===== config.mk =====
export PLATFORM = ihp-sg13g2
export DESIGN_NAME = fila_arbiter
export DESIGN_NICKNAME = d
export VERILOG_FILES = /design/src/rtl/fila_pkg.sv /design/src/rtl/fila_rr_pick.sv /design/src/rtl/fila_arbiter.sv
export SDC_FILE = /design/constraint.sdc
export NUM_CORES = 1
export LEC_CHECK = 0
export BUFFER_PORTS_ARGS = -buffer_cell sg13g2_buf_1
export CELL_PAD_IN_SITES_DETAIL_PLACEMENT = 1
export CELL_PAD_IN_SITES_GLOBAL_PLACEMENT = 1
export CORE_MARGIN = 20
export CORE_UTILIZATION = 43
export CTS_BUF_LIST = sg13g2_buf_16
export CTS_CLUSTER_SIZE = 7
export DETAILED_ROUTE_END_ITERATION = 8
export PLACE_DENSITY = 0.88
export SLEW_MARGIN = 20
export SYNTH_ARGS = -nofsm -noshare
export SYNTH_HDL_FRONTEND = slang
export SYNTH_SLANG_ARGS = --single-unit

===== constraint.sdc =====
create_clock -name clock_10KHz -period 2.9 [get_ports clock_10KHz]
set_input_delay 0 -clock clock_10KHz [delete_from_list [all_inputs] [get_ports clock_10KHz]]
set_output_delay 0 -clock clock_10KHz [all_outputs]
set_load 0.1 [all_outputs]

===== src/rtl/fila_pkg.sv =====
`default_nettype none
// +----------------------------------------------------------------------------+
// | Module      : fila_pkg                                                     |
// | Description : Shared types and constants for the fila queue arbiter.       |
// | Revision    : 1.0 - initial release                                        |
// +----------------------------------------------------------------------------+
package fila_pkg;

    localparam int DATA_W      = 8;
    localparam int LEN_W       = 4;
    localparam int WAIT_CYCLES = 3;
    localparam int WAIT_CNT_W  = 2;
    localparam int QUEUE_DEPTH = 8;

    localparam logic OP_ENQ = 1'b0;
    localparam logic OP_DEQ = 1'b1;

    typedef enum logic [1:0] {
        IDLE      = 2'd0,
        ENQ_ISSUE = 2'd1,
        DEQ_ISSUE = 2'd2,
        WAIT      = 2'd3
    } fila_state_e;

endpackage
`default_nettype wire


===== src/rtl/fila_rr_pick.sv =====
`default_nettype none
// +----------------------------------------------------------------------------+
// | Module      : fila_rr_pick                                                 |
// | Description : Two-requester pick; one-hot select, round-robin or fixed.    |
// | Revision    : 1.0 - initial release                                        |
// +----------------------------------------------------------------------------+
module fila_rr_pick (
    input  logic       i_req0,
    input  logic       i_req1,
    input  logic       i_ptr,
    input  logic       i_rr_mode,
    output logic [1:0] o_sel
);

    // i_ptr names the preferred requester; it only matters on a tie in RR mode
    always_comb begin
        o_sel = 2'b00;
        if (i_req0 && i_req1) begin
            o_sel = (i_rr_mode && i_ptr) ? 2'b10 : 2'b01;
        end else if (i_req0) begin
            o_sel = 2'b01;
        end else if (i_req1) begin
            o_sel = 2'b10;
        end
    end

endmodule
`default_nettype wire


===== src/rtl/fila_arbiter.sv =====
`default_nettype none
// +----------------------------------------------------------------------------+
// | Module      : fila_arbiter                                                 |
// | Description : Arbitrates two producers and one consumer onto a queue.      |
// |               Define FILA_ARB_RR_EN for round-robin producer selection,    |
// |               otherwise prod0 has fixed priority.                          |
// | Revision    : 1.0 - initial release                                        |
// +----------------------------------------------------------------------------+
module fila_arbiter
    import fila_pkg::*;
(
    input  logic              clock_10KHz,
    input  logic              reset,
    input  logic              prod0_req_in,
    input  logic              prod1_req_in,
    input  logic [DATA_W-1:0] prod0_data_in,
    input  logic [DATA_W-1:0] prod1_data_in,
    input  logic              cons_req_in,
    input  logic [LEN_W-1:0]  len_in,
    input  logic [DATA_W-1:0] q_data_in,
    output logic              enqueue_out,
    output logic              dequeue_out,
    output logic [DATA_W-1:0] q_wdata_out,
    output logic              prod0_gnt_out,
    output logic              prod1_gnt_out,
    output logic              cons_ack_out,
    output logic              cons_err_out,
    output logic [DATA_W-1:0] cons_data_out,
    output logic              busy_out
);

`ifdef FILA_ARB_RR_EN
    localparam logic RR_MODE = 1'b1;
`else
    localparam logic RR_MODE = 1'b0;
`endif

    localparam logic [WAIT_CNT_W-1:0] WAIT_LOAD = WAIT_CNT_W'(WAIT_CYCLES - 1);

    fila_state_e           state_q, state_d;
    logic [WAIT_CNT_W-1:0] wait_cnt_q, wait_cnt_d;
    logic                  last_op_q, last_op_d;
    logic                  cur_op_q, cur_op_d;
    logic                  rr_ptr_q, rr_ptr_d;
    logic                  enqueue_q, enqueue_d;
    logic                  dequeue_q, dequeue_d;
    logic [DATA_W-1:0]     q_wdata_q, q_wdata_d;
    logic                  prod0_gnt_q, prod0_gnt_d;
    logic                  prod1_gnt_q, prod1_gnt_d;
    logic                  cons_ack_q, cons_ack_d;
    logic                  cons_err_q, cons_err_d;
    logic [DATA_W-1:0]     cons_data_q, cons_data_d;
    logic                  busy_q, busy_d;

    logic                  w_enq_elig;
    logic                  w_deq_elig;
    logic [1:0]            w_pick_sel;

    assign w_enq_elig = (prod0_req_in || prod1_req_in) && (len_in < LEN_W'(QUEUE_DEPTH));
    assign w_deq_elig = cons_req_in && (len_in != '0);

    fila_rr_pick u_pick (
        .i_req0    (prod0_req_in),
        .i_req1    (prod1_req_in),
        .i_ptr     (rr_ptr_q),
        .i_rr_mode (RR_MODE),
        .o_sel     (w_pick_sel)
    );

    always_comb begin
        state_d     = state_q;
        wait_cnt_d  = wait_cnt_q;
        last_op_d   = last_op_q;
        cur_op_d    = cur_op_q;
        rr_ptr_d    = rr_ptr_q;
        q_wdata_d   = q_wdata_q;
        cons_data_d = cons_data_q;
        enqueue_d   = 1'b0;
        dequeue_d   = 1'b0;
        prod0_gnt_d = 1'b0;
        prod1_gnt_d = 1'b0;
        cons_ack_d  = 1'b0;
        cons_err_d  = 1'b0;

        case (state_q)
            IDLE: begin
                // On a tie the operation opposite to the last completed one wins
                if (w_enq_elig && (!w_deq_elig || (last_op_q == OP_DEQ))) begin
                    state_d     = ENQ_ISSUE;
                    cur_op_d    = OP_ENQ;
                    enqueue_d   = 1'b1;
                    prod0_gnt_d = w_pick_sel[0];
                    prod1_gnt_d = w_pick_sel[1];
                    q_wdata_d   = w_pick_sel[1] ? prod1_data_in : prod0_data_in;
                    rr_ptr_d    = w_pick_sel[0];
                end else if (w_deq_elig) begin
                    state_d   = DEQ_ISSUE;
                    cur_op_d  = OP_DEQ;
                    dequeue_d = 1'b1;
                end else if (cons_req_in && !cons_ack_q) begin
                    // Empty queue: answer with an error; skip while the ack is still visible
                    cons_err_d  = 1'b1;
                    cons_ack_d  = 1'b1;
                    cons_data_d = '0;
                end
            end
            ENQ_ISSUE, DEQ_ISSUE: begin
                state_d    = WAIT;
                wait_cnt_d = WAIT_LOAD;
            end
            WAIT: begin
                if (wait_cnt_q == '0) begin
                    state_d   = IDLE;
                    last_op_d = cur_op_q;
                end else begin
                    wait_cnt_d = wait_cnt_q - 1'b1;
                    // Registered here so the ack is visible during the final wait cycle
                    if ((wait_cnt_q == WAIT_CNT_W'(1)) && (cur_op_q == OP_DEQ)) begin
                        cons_ack_d  = 1'b1;
                        cons_data_d = q_data_in;
                    end
                end
            end
            default: begin
                state_d = IDLE;
            end
        endcase

        busy_d = (state_d != IDLE);
    end

    always_ff @(posedge clock_10KHz) begin
        if (!reset) begin
            state_q     <= IDLE;
            wait_cnt_q  <= '0;
            last_op_q   <= 1'b0;
            cur_op_q    <= 1'b0;
            rr_ptr_q    <= 1'b0;
            enqueue_q   <= 1'b0;
            dequeue_q   <= 1'b0;
            q_wdata_q   <= '0;
            prod0_gnt_q <= 1'b0;
            prod1_gnt_q <= 1'b0;
            cons_ack_q  <= 1'b0;
            cons_err_q  <= 1'b0;
            cons_data_q <= '0;
            busy_q      <= 1'b0;
        end else begin
            state_q     <= state_d;
            wait_cnt_q  <= wait_cnt_d;
            last_op_q   <= last_op_d;
            cur_op_q    <= cur_op_d;
            rr_ptr_q    <= rr_ptr_d;
            enqueue_q   <= enqueue_d;
            dequeue_q   <= dequeue_d;
            q_wdata_q   <= q_wdata_d;
            prod0_gnt_q <= prod0_gnt_d;
            prod1_gnt_q <= prod1_gnt_d;
            cons_ack_q  <= cons_ack_d;
            cons_err_q  <= cons_err_d;
            cons_data_q <= cons_data_d;
            busy_q      <= busy_d;
        end
    end

    assign enqueue_out   = enqueue_q;
    assign dequeue_out   = dequeue_q;
    assign q_wdata_out   = q_wdata_q;
    assign prod0_gnt_out = prod0_gnt_q;
    assign prod1_gnt_out = prod1_gnt_q;
    assign cons_ack_out  = cons_ack_q;
    assign cons_err_out  = cons_err_q;
    assign cons_data_out = cons_data_q;
    assign busy_out      = busy_q;

endmodule
`default_nettype wire


==> out/qor.csv, run 1 <==
stage,metric,value,unit
timing,final worst slack,1.67,ns
global_routing,initial antenna violation count,0,
detailed_routing,vias post-DR,1225,
timing,max-fanout violation count,0,
cells_and_area,final non-filler cell total,235,
synthesis,"Primary FF master, synth",dfrbpq_1,
critical_path,Setup CP Type,flop to flop,
synthesis,post-synthesis cell count,136,
detailed_routing,Routed WL per cell,26.8,µm
synthesis,Synth area leaders,"dfrbpq_1 55%, mux2_1 12%, and2_1 7.3%",
critical_path,WP depth,5,
placement,Placed Area,3190,µm²
floorplanning,well tap count,0,
synthesis,largest area contributor in the netlist,dfrbpq_1,
floorplanning,height of the die,118,µm
floorplanning,Site Rows,19,
cells_and_area,area delta synth->final,38.8,%
clocking,setup repair bufs after CTS,0,
clocking,root buf cell,buf_16,
timing,endpoints failing setup,0,
global_routing,gr ovfl total,0,
timing,Setup Skew,0.00566,ns
synthesis,Seq cells post-synth,29,
floorplanning,core area,5550,µm²
timing,RSZ-0062 raised after global routing,false,
synthesis,largest family of logic cells by synthesized area,simple AND/OR/NAND/NOR gates,
critical_path,FF-to-FF End,cons_data_out[0]$_SDFFE_PN0P_,
detailed_routing,TritonRoute pass-1 iters,4,
timing,"Hold Vio Cnt, Final",0,
timing,Fmax,0.813,GHz
floorplanning,I/O pin count,56,
critical_path,cell family with most CP delay,simple AND/OR/NAND/NOR gates,
cells_and_area,Fill cells,357,
synthesis,Synth Warn #,1,
timing,"Slew Viols, Final",0,
clocking,CTS H-Tree Depth,3,
critical_path,Critical Path End Type,flop,
critical_path,worst path cell trace,nor2_1 > nand4_1 > nand2_2 > buf_1 > mux2_1,
clocking,CTS max path bufs,2,
floorplanning,Die ar.,13900,µm²
synthesis,mux share of post-synthesis cell area,0.118,
clocking,Inserted Clock Buffers,9,
synthesis,top post-synthesis cells by count,"29 x dfrbpq_1, 21 x and2_1, 17 x mux2_1",
timing,Period minus WS final,1.23,ns
clocking,worst skew pair latency,0.16,ns
detailed_routing,DRC viols,0,
cells_and_area,layout cell share with drive strength beyond 1,0.0468,
global_routing,wire length of the first global-routing pass,9550,µm
clocking,TritonCTS clock tree,built,
synthesis,most frequent cell after synthesis,dfrbpq_1,
power,Overall Power,1.30,mW
power,static leakage,119,nW
critical_path,CP startpoint kind,flop,
cells_and_area,antenna cells,0,
placement,placed wire-length estimate,4880,µm
placement,IO buf count,55,
critical_path,RR Startpoint,state_q[0]$_SDFF_PN0_,
detailed_routing,initial DRC count,65,
synthesis,Simple-Gate Fraction of Synth Area,0.230,
synthesis,fraction of the mapped netlist area in compound gates,0.0592,
synthesis,post-synth cell types,25,
global_routing,Total Routing Usage GR,0.0660,
critical_path,R2R setup slack,1.67,ns
placement,GPL Wtd Cong,0.533,
critical_path,Worst R2R Path Depth,5,
detailed_routing,Routed Antenna Nets,0,
run,max-cap viol count,0,
timing,Final TNS setup,0,ns
detailed_routing,Detailed Route WL,6290,µm
detailed_routing,Vias/cell,5.21,
cells_and_area,nets@finish,267,
cells_and_area,Finished Cell Area,3610,µm²
synthesis,"Seq/Total Area, Yosys",0.546,
worst_hold_path,Hold WC Path Type,input pin to flop,
timing,relative slew slack,0.826,
synthesis,Mapped Area,2600,µm²
critical_path,Crit path largest cell delay,0.22,ns
synthesis,syn_area_per_cell,19.1,µm²
timing,measured slew at the worst slew-check pin,0.437,ns
cells_and_area,final core occ,0.651,
critical_path,slowest CP cell,dfrbpq_1,
power,PwrDens,361,nW/µm²
floorplanning,starting density of the core,0.469,
timing,fin crit share,0.424,
synthesis,area fraction of the dominant cell type after synthesis,0.546,
critical_path,"Arr. time, crit path",1.27,ns
critical_path,CP required,2.94,ns
clocking,cts hold-fix bufs,0,
global_routing,vias in the first global route,1310,
outcome,status,finished clean,
synthesis,XOR/XNOR share of the synthesized area,0.00557,
critical_path,CP Launch Point,state_q[0]$_SDFF_PN0_,
clocking,CTS resizes,0,
global_routing,largest net degree at the start of global routing,9,
critical_path,CP max FO,8,
power,Peak VDD IR,2.14,mV
floorplanning,Die W,118,µm
placement,Placed Cells,223,
placement,Setup WS pre-CTS,1.68,ns
critical_path,Worst Setup EP,cons_data_out[0]$_SDFFE_PN0P_,
clocking,clock slew at the register clock pins of the worst setup and hold paths,0.02,ns
clocking,CTS Sinks,29,
critical_path,crit path buf inv count,1,
timing,Min Hold Slack,0.0683,ns
-- cells by family (layout without fill, tap and decap cells) --
group,after synthesis,after routing
compound gates,16,16
xor+xnor,1,1
buf+inv,8,79
flops,29,29
mux,17,17
other cells,1,29
simple gates,64,64
-- per-layer routing --
| metal | wire length, µm | global-route usage | vias to the layer above | share of wire |
|---|---|---|---|---|
| Metal1 | - | - | 671 | - |
| Metal2 | 3700 | 0.182 | 541 | 0.59 |
| Metal3 | 2540 | 0.0935 | 13 | 0.40 |
| Metal4 | 56 | 0 | 0 | 0.0089 |
| Metal5 | 0 | 0 | - | 0 |
-- sequential cells by signal, summed over array words and instances (netlist names), 2 cells and up --
signal	cells
q_wdata_out	8
cons_data_out	8
wait_cnt_q	2
state_q	2
-- how the worst min path moves through the flow --
| stage | start | to | slack [ns] | cells after the start |
|---|---|---|---|---|
| finish | prod0_req_in | prod0_gnt_out$_SDFF_PN0_ | 0.07 | 2 |
| floorplan | prod0_req_in | prod0_gnt_out$_SDFF_PN0_ | 0.09 | 1 |
| global placement | prod0_req_in | prod0_gnt_out$_SDFF_PN0_ | 0.21 | 2 |
| CTS | prod0_req_in | prod0_gnt_out$_SDFF_PN0_ | 0.06 | 2 |
| detailed placement | prod0_req_in | prod0_gnt_out$_SDFF_PN0_ | 0.22 | 2 |
| global route | cons_req_in | cons_err_out$_SDFF_PN0_ | 0.07 | 3 |
-- report_power, final --
group	switching (mW)	internal, mW
Combinational	0.0851	0.0349
Clock	0.150	0.452
Sequential	0.0106	0.571
-- placed cells by master, fill, tap and decap left out --
cell	count
a21o_1	2
a21oi_1	4
a22oi_1	1
and2_1	21
and3_1	3
buf_1	65
buf_16	9
dfrbpq_1	29
inv_1	5
mux2_1	17
nand2_1	10
nand2_2	1
nand3_1	1
nand3b_1	1
nand4_1	10
nor2_1	10
nor2b_1	2
nor3_1	2
nor4_1	1
nor4_2	1
o21ai_1	9
or4_1	1
tiehi	29
xnor2_1	1
-- final cells by class --
type / count / area (µm²) / share of cell area
Clock buffer: 9 / 408 / 0.113
Clock inverter: 3 / 16.3 / 0.00452
Inverter: 2 / 10.9 / 0.00301
Multi-Input combinational cell: 98 / 1080 / 0.298
Sequential cell: 29 / 1420 / 0.393
Tie cell: 29 / 210 / 0.0582
Timing Repair Buffer: 65 / 472 / 0.131
Note: power is estimated with default switching activity, not from simulation.
==> inputs of run 2 (changes only) <==
--- a/config.mk
+++ b/config.mk
@@ -9,11 +9,11 @@
 export CELL_PAD_IN_SITES_DETAIL_PLACEMENT = 1
 export CELL_PAD_IN_SITES_GLOBAL_PLACEMENT = 1
 export CORE_MARGIN = 20
-export CORE_UTILIZATION = 43
+export CORE_UTILIZATION = 40
 export CTS_BUF_LIST = sg13g2_buf_16
 export CTS_CLUSTER_SIZE = 7
 export DETAILED_ROUTE_END_ITERATION = 8
-export PLACE_DENSITY = 0.88
+export PLACE_DENSITY = 0.82
 export SLEW_MARGIN = 20
 export SYNTH_ARGS = -nofsm -noshare
 export SYNTH_HDL_FRONTEND = slang
==> constraint.sdc (replaced) <==
create_clock -name clock_10KHz -period 1.2 [get_ports clock_10KHz]
set_input_delay 0 -clock clock_10KHz [delete_from_list [all_inputs] [get_ports clock_10KHz]]
set_output_delay 0 -clock clock_10KHz [all_outputs]
set_load 0.1 [all_outputs]
==> run 2 against run 1 <==
Effect of this change: global-route usage is 0.35 points lower; wire length is 0.49% lower; first-iteration DRC count is 18% lower; die area is 4.9% higher; clock skew is 0.0030 ns lower; combinational power is 140% higher; via count hardly changed; highest routed layer unchanged.
==> out/qor.csv, run 2 (synthesis gave the netlist of run 1 again) <==
stage,metric,value,unit
clocking,CTS H-Tree Depth,3,
detailed_routing,vias post-DR,1226,
timing,max-fanout violation count,0,
critical_path,CP required,1.24,ns
power,PwrDens,870,nW/µm²
critical_path,CP startpoint kind,flop,
timing,Setup Skew,0.00268,ns
detailed_routing,TritonRoute pass-1 iters,4,
timing,relative slew slack,0.825,
outcome,status,finished clean,
power,Overall Power,3.15,mW
critical_path,Setup CP Type,flop to flop,
cells_and_area,nets@finish,268,
detailed_routing,initial DRC count,53,
timing,measured slew at the worst slew-check pin,0.438,ns
floorplanning,height of the die,121,µm
detailed_routing,Routed Antenna Nets,0,
critical_path,CP max FO,8,
timing,fin crit share,0.921,
timing,Fmax,0.904,GHz
placement,GPL Wtd Cong,0.549,
run,max-cap viol count,0,
detailed_routing,Routed WL per cell,26.5,µm
cells_and_area,Seq. cell area,1420,µm²
detailed_routing,wire length on Metal4,73,µm
cells_and_area,"leading cell type in the layout, fill and taps excluded",buf_1,
floorplanning,Site Rows,20,
cells_and_area,area delta synth->final,39.2,%
floorplanning,well tap count,0,
global_routing,largest net degree at the start of global routing,9,
worst_hold_path,Hold WC Path Type,input pin to flop,
global_routing,Total Routing Usage GR,0.0626,
cells_and_area,Fill cells,415,
critical_path,Critical Path End Type,flop,
global_routing,vias in the first global route,1356,
cells_and_area,layout cell share with drive strength beyond 1,0.0508,
floorplanning,I/O pin count,56,
floorplanning,Die W,121,µm
floorplanning,starting density of the core,0.430,
timing,"Slew Viols, Final",0,
global_routing,wire length of the first global-routing pass,9500,µm
detailed_routing,DRC viols,0,
timing,Period minus WS final,1.11,ns
clocking,worst skew pair latency,0.16,ns
clocking,CTS max path bufs,2,
timing,endpoints failing setup,0,
cells_and_area,most frequent cells in the layout,"65 x buf_1, 29 x dfrbpq_1, 29 x tiehi",
timing,final worst slack,0.0944,ns
floorplanning,core area,6060,µm²
detailed_routing,Detailed Route WL,6260,µm
clocking,CTS Sinks,29,
clocking,root buf cell,buf_16,
cells_and_area,antenna cells,0,
power,static leakage,148,nW
detailed_routing,Vias/cell,5.19,
clocking,Inserted Clock Buffers,9,
clocking,clock slew at the register clock pins of the worst setup and hold paths,0.02,ns
cells_and_area,final core occ,0.598,
detailed_routing,WL Metal3,2620,µm
power,Peak VDD IR,11.4,mV
timing,RSZ-0062 raised after global routing,false,
timing,Final TNS setup,0,ns
clocking,TritonCTS clock tree,built,
placement,placed wire-length estimate,4920,µm
placement,IO buf count,55,
detailed_routing,Metal2 wire length,3560,µm
placement,Setup WS pre-CTS,0.104,ns
critical_path,R2R setup slack,0.09,ns
global_routing,gr ovfl total,0,
critical_path,"Arr. time, crit path",1.14,ns
cells_and_area,Multi-input gate area,1080,µm²
floorplanning,Die ar.,14600,µm²
timing,"Hold Vio Cnt, Final",0,
global_routing,initial antenna violation count,0,
## run 2: cell types whose count changed in the layout (fill, tap and decap cells not counted)
| cell | before | now |
|---|---|---|
| buf_2 | 0 | 1 |
## run 2: report_power, final
part	switching (mW)	internal (mW)
registers	0.0250	1.38
logic	0.207	0.0845
clock network	0.364	1.09
total	0.596	2.56
## run 2: final cells by class
| class | instances | share of cell area |
|---|---|---|
| timing repair buffer | 66 | 0.133 |
| sequential | 29 | 0.392 |
| multi-input combinational | 98 | 0.297 |
| clock buffer | 9 | 0.113 |
| tie | 29 | 0.0581 |
| inverter | 2 | 0.00300 |
| clock inverter | 3 | 0.00451 |
## run 2: path summary, 6_finish.rpt
kind	startpoint	end	cells after the start
max	state_q[0]$_SDFF_PN0_	cons_data_out[3]$_SDFFE_PN0P_	5
min	prod0_req_in	prod0_gnt_out$_SDFF_PN0_	2
max reg2reg	state_q[0]$_SDFF_PN0_	cons_data_out[3]$_SDFFE_PN0P_	5
min reg2reg	q_wdata_out[3]$_SDFFE_PN0P_	q_wdata_out[3]$_SDFFE_PN0P_	2
## run 2: critical path, cell delays in order (launching register included)
cell and delay, ns:
dfrbpq_1 0.22, nor2_1 0.17, nand4_1 0.18, nand2_2 0.07, buf_2 0.15, mux2_1 0.19
## run 2: per-stage QoR
stage               area (µm²)  instances  hold slack [ns]
floorplan                 2810        164           0.0905
global placement          3190        223            0.212
detailed placement        3190        223            0.219
CTS                       3620        235           0.0446
global route              3620        236           0.0728
finish                    3620        236           0.0682
## run 2: metal layers
metal / vias to the layer above / share of wire / GRT usage
Metal5: - / 0 / 0
Metal4: 0 / 0.012 / 0
Metal3: 14 / 0.42 / 0.0918
Metal2: 542 / 0.57 / 0.168
Metal1: 670 / - / -
## run 2: timing repair
action / CTS / global route
hold buffers: 0 / 0
gates resized for setup: 0 / 0
endpoints found under the setup margin: 0 / 8
setup buffers: 0 / 1
==> inputs of run 3 (changes only) <==
--- a/config.mk
+++ b/config.mk
@@ -5,15 +5,16 @@
 export SDC_FILE = /design/constraint.sdc
 export NUM_CORES = 1
 export LEC_CHECK = 0
+export ABC_AREA = 1
 export BUFFER_PORTS_ARGS = -buffer_cell sg13g2_buf_1
 export CELL_PAD_IN_SITES_DETAIL_PLACEMENT = 1
 export CELL_PAD_IN_SITES_GLOBAL_PLACEMENT = 1
 export CORE_MARGIN = 20
-export CORE_UTILIZATION = 40
+export CORE_UTILIZATION = 38
 export CTS_BUF_LIST = sg13g2_buf_16
 export CTS_CLUSTER_SIZE = 7
 export DETAILED_ROUTE_END_ITERATION = 8
-export PLACE_DENSITY = 0.82
+export PLACE_DENSITY_LB_ADDON = 0.1
 export SLEW_MARGIN = 20
 export SYNTH_ARGS = -nofsm -noshare
 export SYNTH_HDL_FRONTEND = slang
==> run 3 against run 2 <==
Effect of this change: final cell count rose by 5.9%; maximum frequency increased by 11%; largest cell class unchanged; clock skew decreased by 0.0015 ns; synthesized cell count grew 13%; cell area down 2.9%.
==> out/qor.csv, run 3 <==
stage,metric,value,unit
timing,max-fanout violation count,0,
synthesis,Mapped Area,2550,µm²
clocking,Inserted Clock Buffers,9,
clocking,CTS resizes,0,
timing,RSZ-0062 raised after global routing,false,
global_routing,wire length of the first global-routing pass,8870,µm
critical_path,"Arr. time, crit path",1.02,ns
worst_hold_path,Hold WC Path Type,input pin to flop,
clocking,worst skew pair latency,0.16,ns
placement,Placed Cells,238,
run,max-cap viol count,0,
synthesis,top post-synthesis cells by count,"29 x dfrbpq_1, 21 x nand2_1, 20 x a21oi_1",
detailed_routing,Detailed Route WL,5700,µm
cells_and_area,"leading cell type in the layout, fill and taps excluded",buf_1,
synthesis,most frequent cell after synthesis,dfrbpq_1,
floorplanning,starting density of the core,0.414,
timing,"Hold Vio Cnt, Final",0,
cells_and_area,most frequent cells in the layout,"62 x buf_1, 29 x dfrbpq_1, 29 x tiehi",
cells_and_area,Fill cells,438,
synthesis,area fraction of the dominant cell type after synthesis,0.556,
synthesis,"Primary FF master, synth",dfrbpq_1,
detailed_routing,TritonRoute pass-1 iters,3,
synthesis,Synth Warn #,1,
clocking,CTS Sinks,29,
floorplanning,height of the die,122,µm
power,PwrDens,913,nW/µm²
detailed_routing,Routed WL per cell,22.8,µm
clocking,setup repair bufs after CTS,0,
floorplanning,well tap count,0,
timing,fin crit share,0.832,
synthesis,syn_area_per_cell,16.6,µm²
global_routing,vias in the first global route,1348,
clocking,clock slew at the register clock pins of the worst setup and hold paths,0.02,ns
floorplanning,Die W,122,µm
timing,measured slew at the worst slew-check pin,0.438,ns
synthesis,"Seq/Total Area, Yosys",0.556,
timing,"Slew Viols, Final",0,
floorplanning,core area,6170,µm²
power,Peak VDD IR,4.48,mV
synthesis,post-synthesis cell count,154,
clocking,CTS max path bufs,2,
timing,endpoints failing setup,0,
global_routing,initial antenna violation count,0,
cells_and_area,antenna cells,0,
clocking,root buf cell,buf_16,
timing,Final TNS setup,0,ns
detailed_routing,Vias/cell,4.74,
cells_and_area,nets@finish,282,
critical_path,Critical Path End Type,flop,
critical_path,CP startpoint kind,flop,
detailed_routing,initial DRC count,34,
power,static leakage,158,nW
synthesis,Seq cells post-synth,29,
global_routing,largest net degree at the start of global routing,9,
timing,Setup Skew,0.00121,ns
timing,Fmax,1.00,GHz
cells_and_area,layout cell share with drive strength beyond 1,0.100,
clocking,TritonCTS clock tree,built,
floorplanning,Site Rows,20,
power,Overall Power,3.21,mW
timing,Period minus WS final,0.998,ns
synthesis,post-synth cell types,22,
critical_path,CP required,1.22,ns
critical_path,CP max FO,8,
global_routing,Total Routing Usage GR,0.0571,
placement,IO buf count,55,
timing,Min Hold Slack,0.0281,ns
detailed_routing,vias post-DR,1184,
global_routing,gr ovfl total,0,
cells_and_area,area delta synth->final,37.8,%
placement,placed wire-length estimate,4660,µm
placement,Placed Area,3100,µm²
clocking,CTS H-Tree Depth,3,
floorplanning,I/O pin count,56,
detailed_routing,DRC viols,0,
clocking,cts hold-fix bufs,0,
cells_and_area,Finished Cell Area,3520,µm²
detailed_routing,Routed Antenna Nets,0,
floorplanning,Die ar.,14900,µm²
synthesis,Synth area leaders,"dfrbpq_1 56%, a21oi_1 7.1%, nand2_1 6.0%",
placement,GPL Wtd Cong,0.486,
synthesis,largest area contributor in the netlist,dfrbpq_1,
timing,relative slew slack,0.825,
cells_and_area,final non-filler cell total,250,
critical_path,Setup CP Type,flop to flop,
outcome,status,finished clean,
[run 3: cell count changes in the layout (fill, tap and decap cells not counted), moves of 4 or more]
| cell | change |
|---|---|
| mux2_1 | -17 |
| nand2_2 | +6 |
| nor2b_1 | +8 |
| and2_1 | -21 |
| nand2_1 | +11 |
| inv_1 | +10 |
| nor2_2 | +4 |
| a21oi_1 | +16 |
| nand3_1 | +8 |
| nand4_1 | -4 |
[run 3: final cells by class]
class	instances	area (µm²)	share of cell area
clock buffer	9	408	0.116
sequential	29	1420	0.404
timing repair buffer	63	459	0.130
tie	29	210	0.0598
clock inverter	3	16.3	0.00464
multi-input combinational	103	925	0.263
inverter	14	79.8	0.0227
[run 3: metrics by stage]
| stage | setup WS [ns] | utilization |
|---|---|---|
| 2_1_floorplan | 0.177 | - |
| 3_3_place_gp | 0.264 | 0.502 |
| 3_5_place_dp | 0.222 | 0.502 |
| 4_1_cts | 0.206 | 0.571 |
| 5_1_grt | 0.0982 | 0.571 |
| 6_report | 0.202 | 0.571 |
[run 3: final timing paths]
path,startpoint,endpoint,depth (start not counted),slack (ns)
worst max-delay path,state_q[0]$_SDFF_PN0_,q_wdata_out[4]$_SDFFE_PN0P_,6,0.20
worst max register to register,state_q[0]$_SDFF_PN0_,q_wdata_out[4]$_SDFFE_PN0P_,6,0.20
worst min register to register,q_wdata_out[6]$_SDFFE_PN0P_,q_wdata_out[6]$_SDFFE_PN0P_,2,0.28
worst min-delay path,prod0_req_in,prod0_gnt_out$_SDFF_PN0_,3,0.03
[run 3: kinds of logic (layout without fill, tap and decap cells)]
logic type / Yosys count / after routing / synth area share
AND/OR/NAND/NOR: 70 / 70 / 0.244
AO/OA/AOI/OAI: 33 / 33 / 0.118
flip-flops: 29 / 29 / 0.556
buffers and inverters: 21 / 89 / 0.0788
other: 1 / 29 / 0.00284
[run 3: where the power goes]
| part | switching [mW] | internal, mW |
|---|---|---|
| clock network | 0.362 | 1.09 |
| logic | 0.248 | 0.0820 |
| registers | 0.0278 | 1.40 |
| total | 0.637 | 2.57 |
[run 3: layer usage]
layer / wire (µm) / track usage / part of all wire / vias to the layer above
Metal2: 3630 / 0.168 / 0.64 / 488
Metal4: 16 / 0 / 0.0028 / 0
Metal5: 0 / 0 / 0 / -
Metal3: 2060 / 0.0727 / 0.36 / 4
Metal1: - / - / - / 692
[run 3: critical path, cell delays in order (launching register included)]
cell and delay (ns):
dfrbpq_1 0.22, nor2_1 0.12, inv_2 0.06, nor2_2 0.11
nand2_2 0.10, buf_2 0.14, o21ai_1 0.11
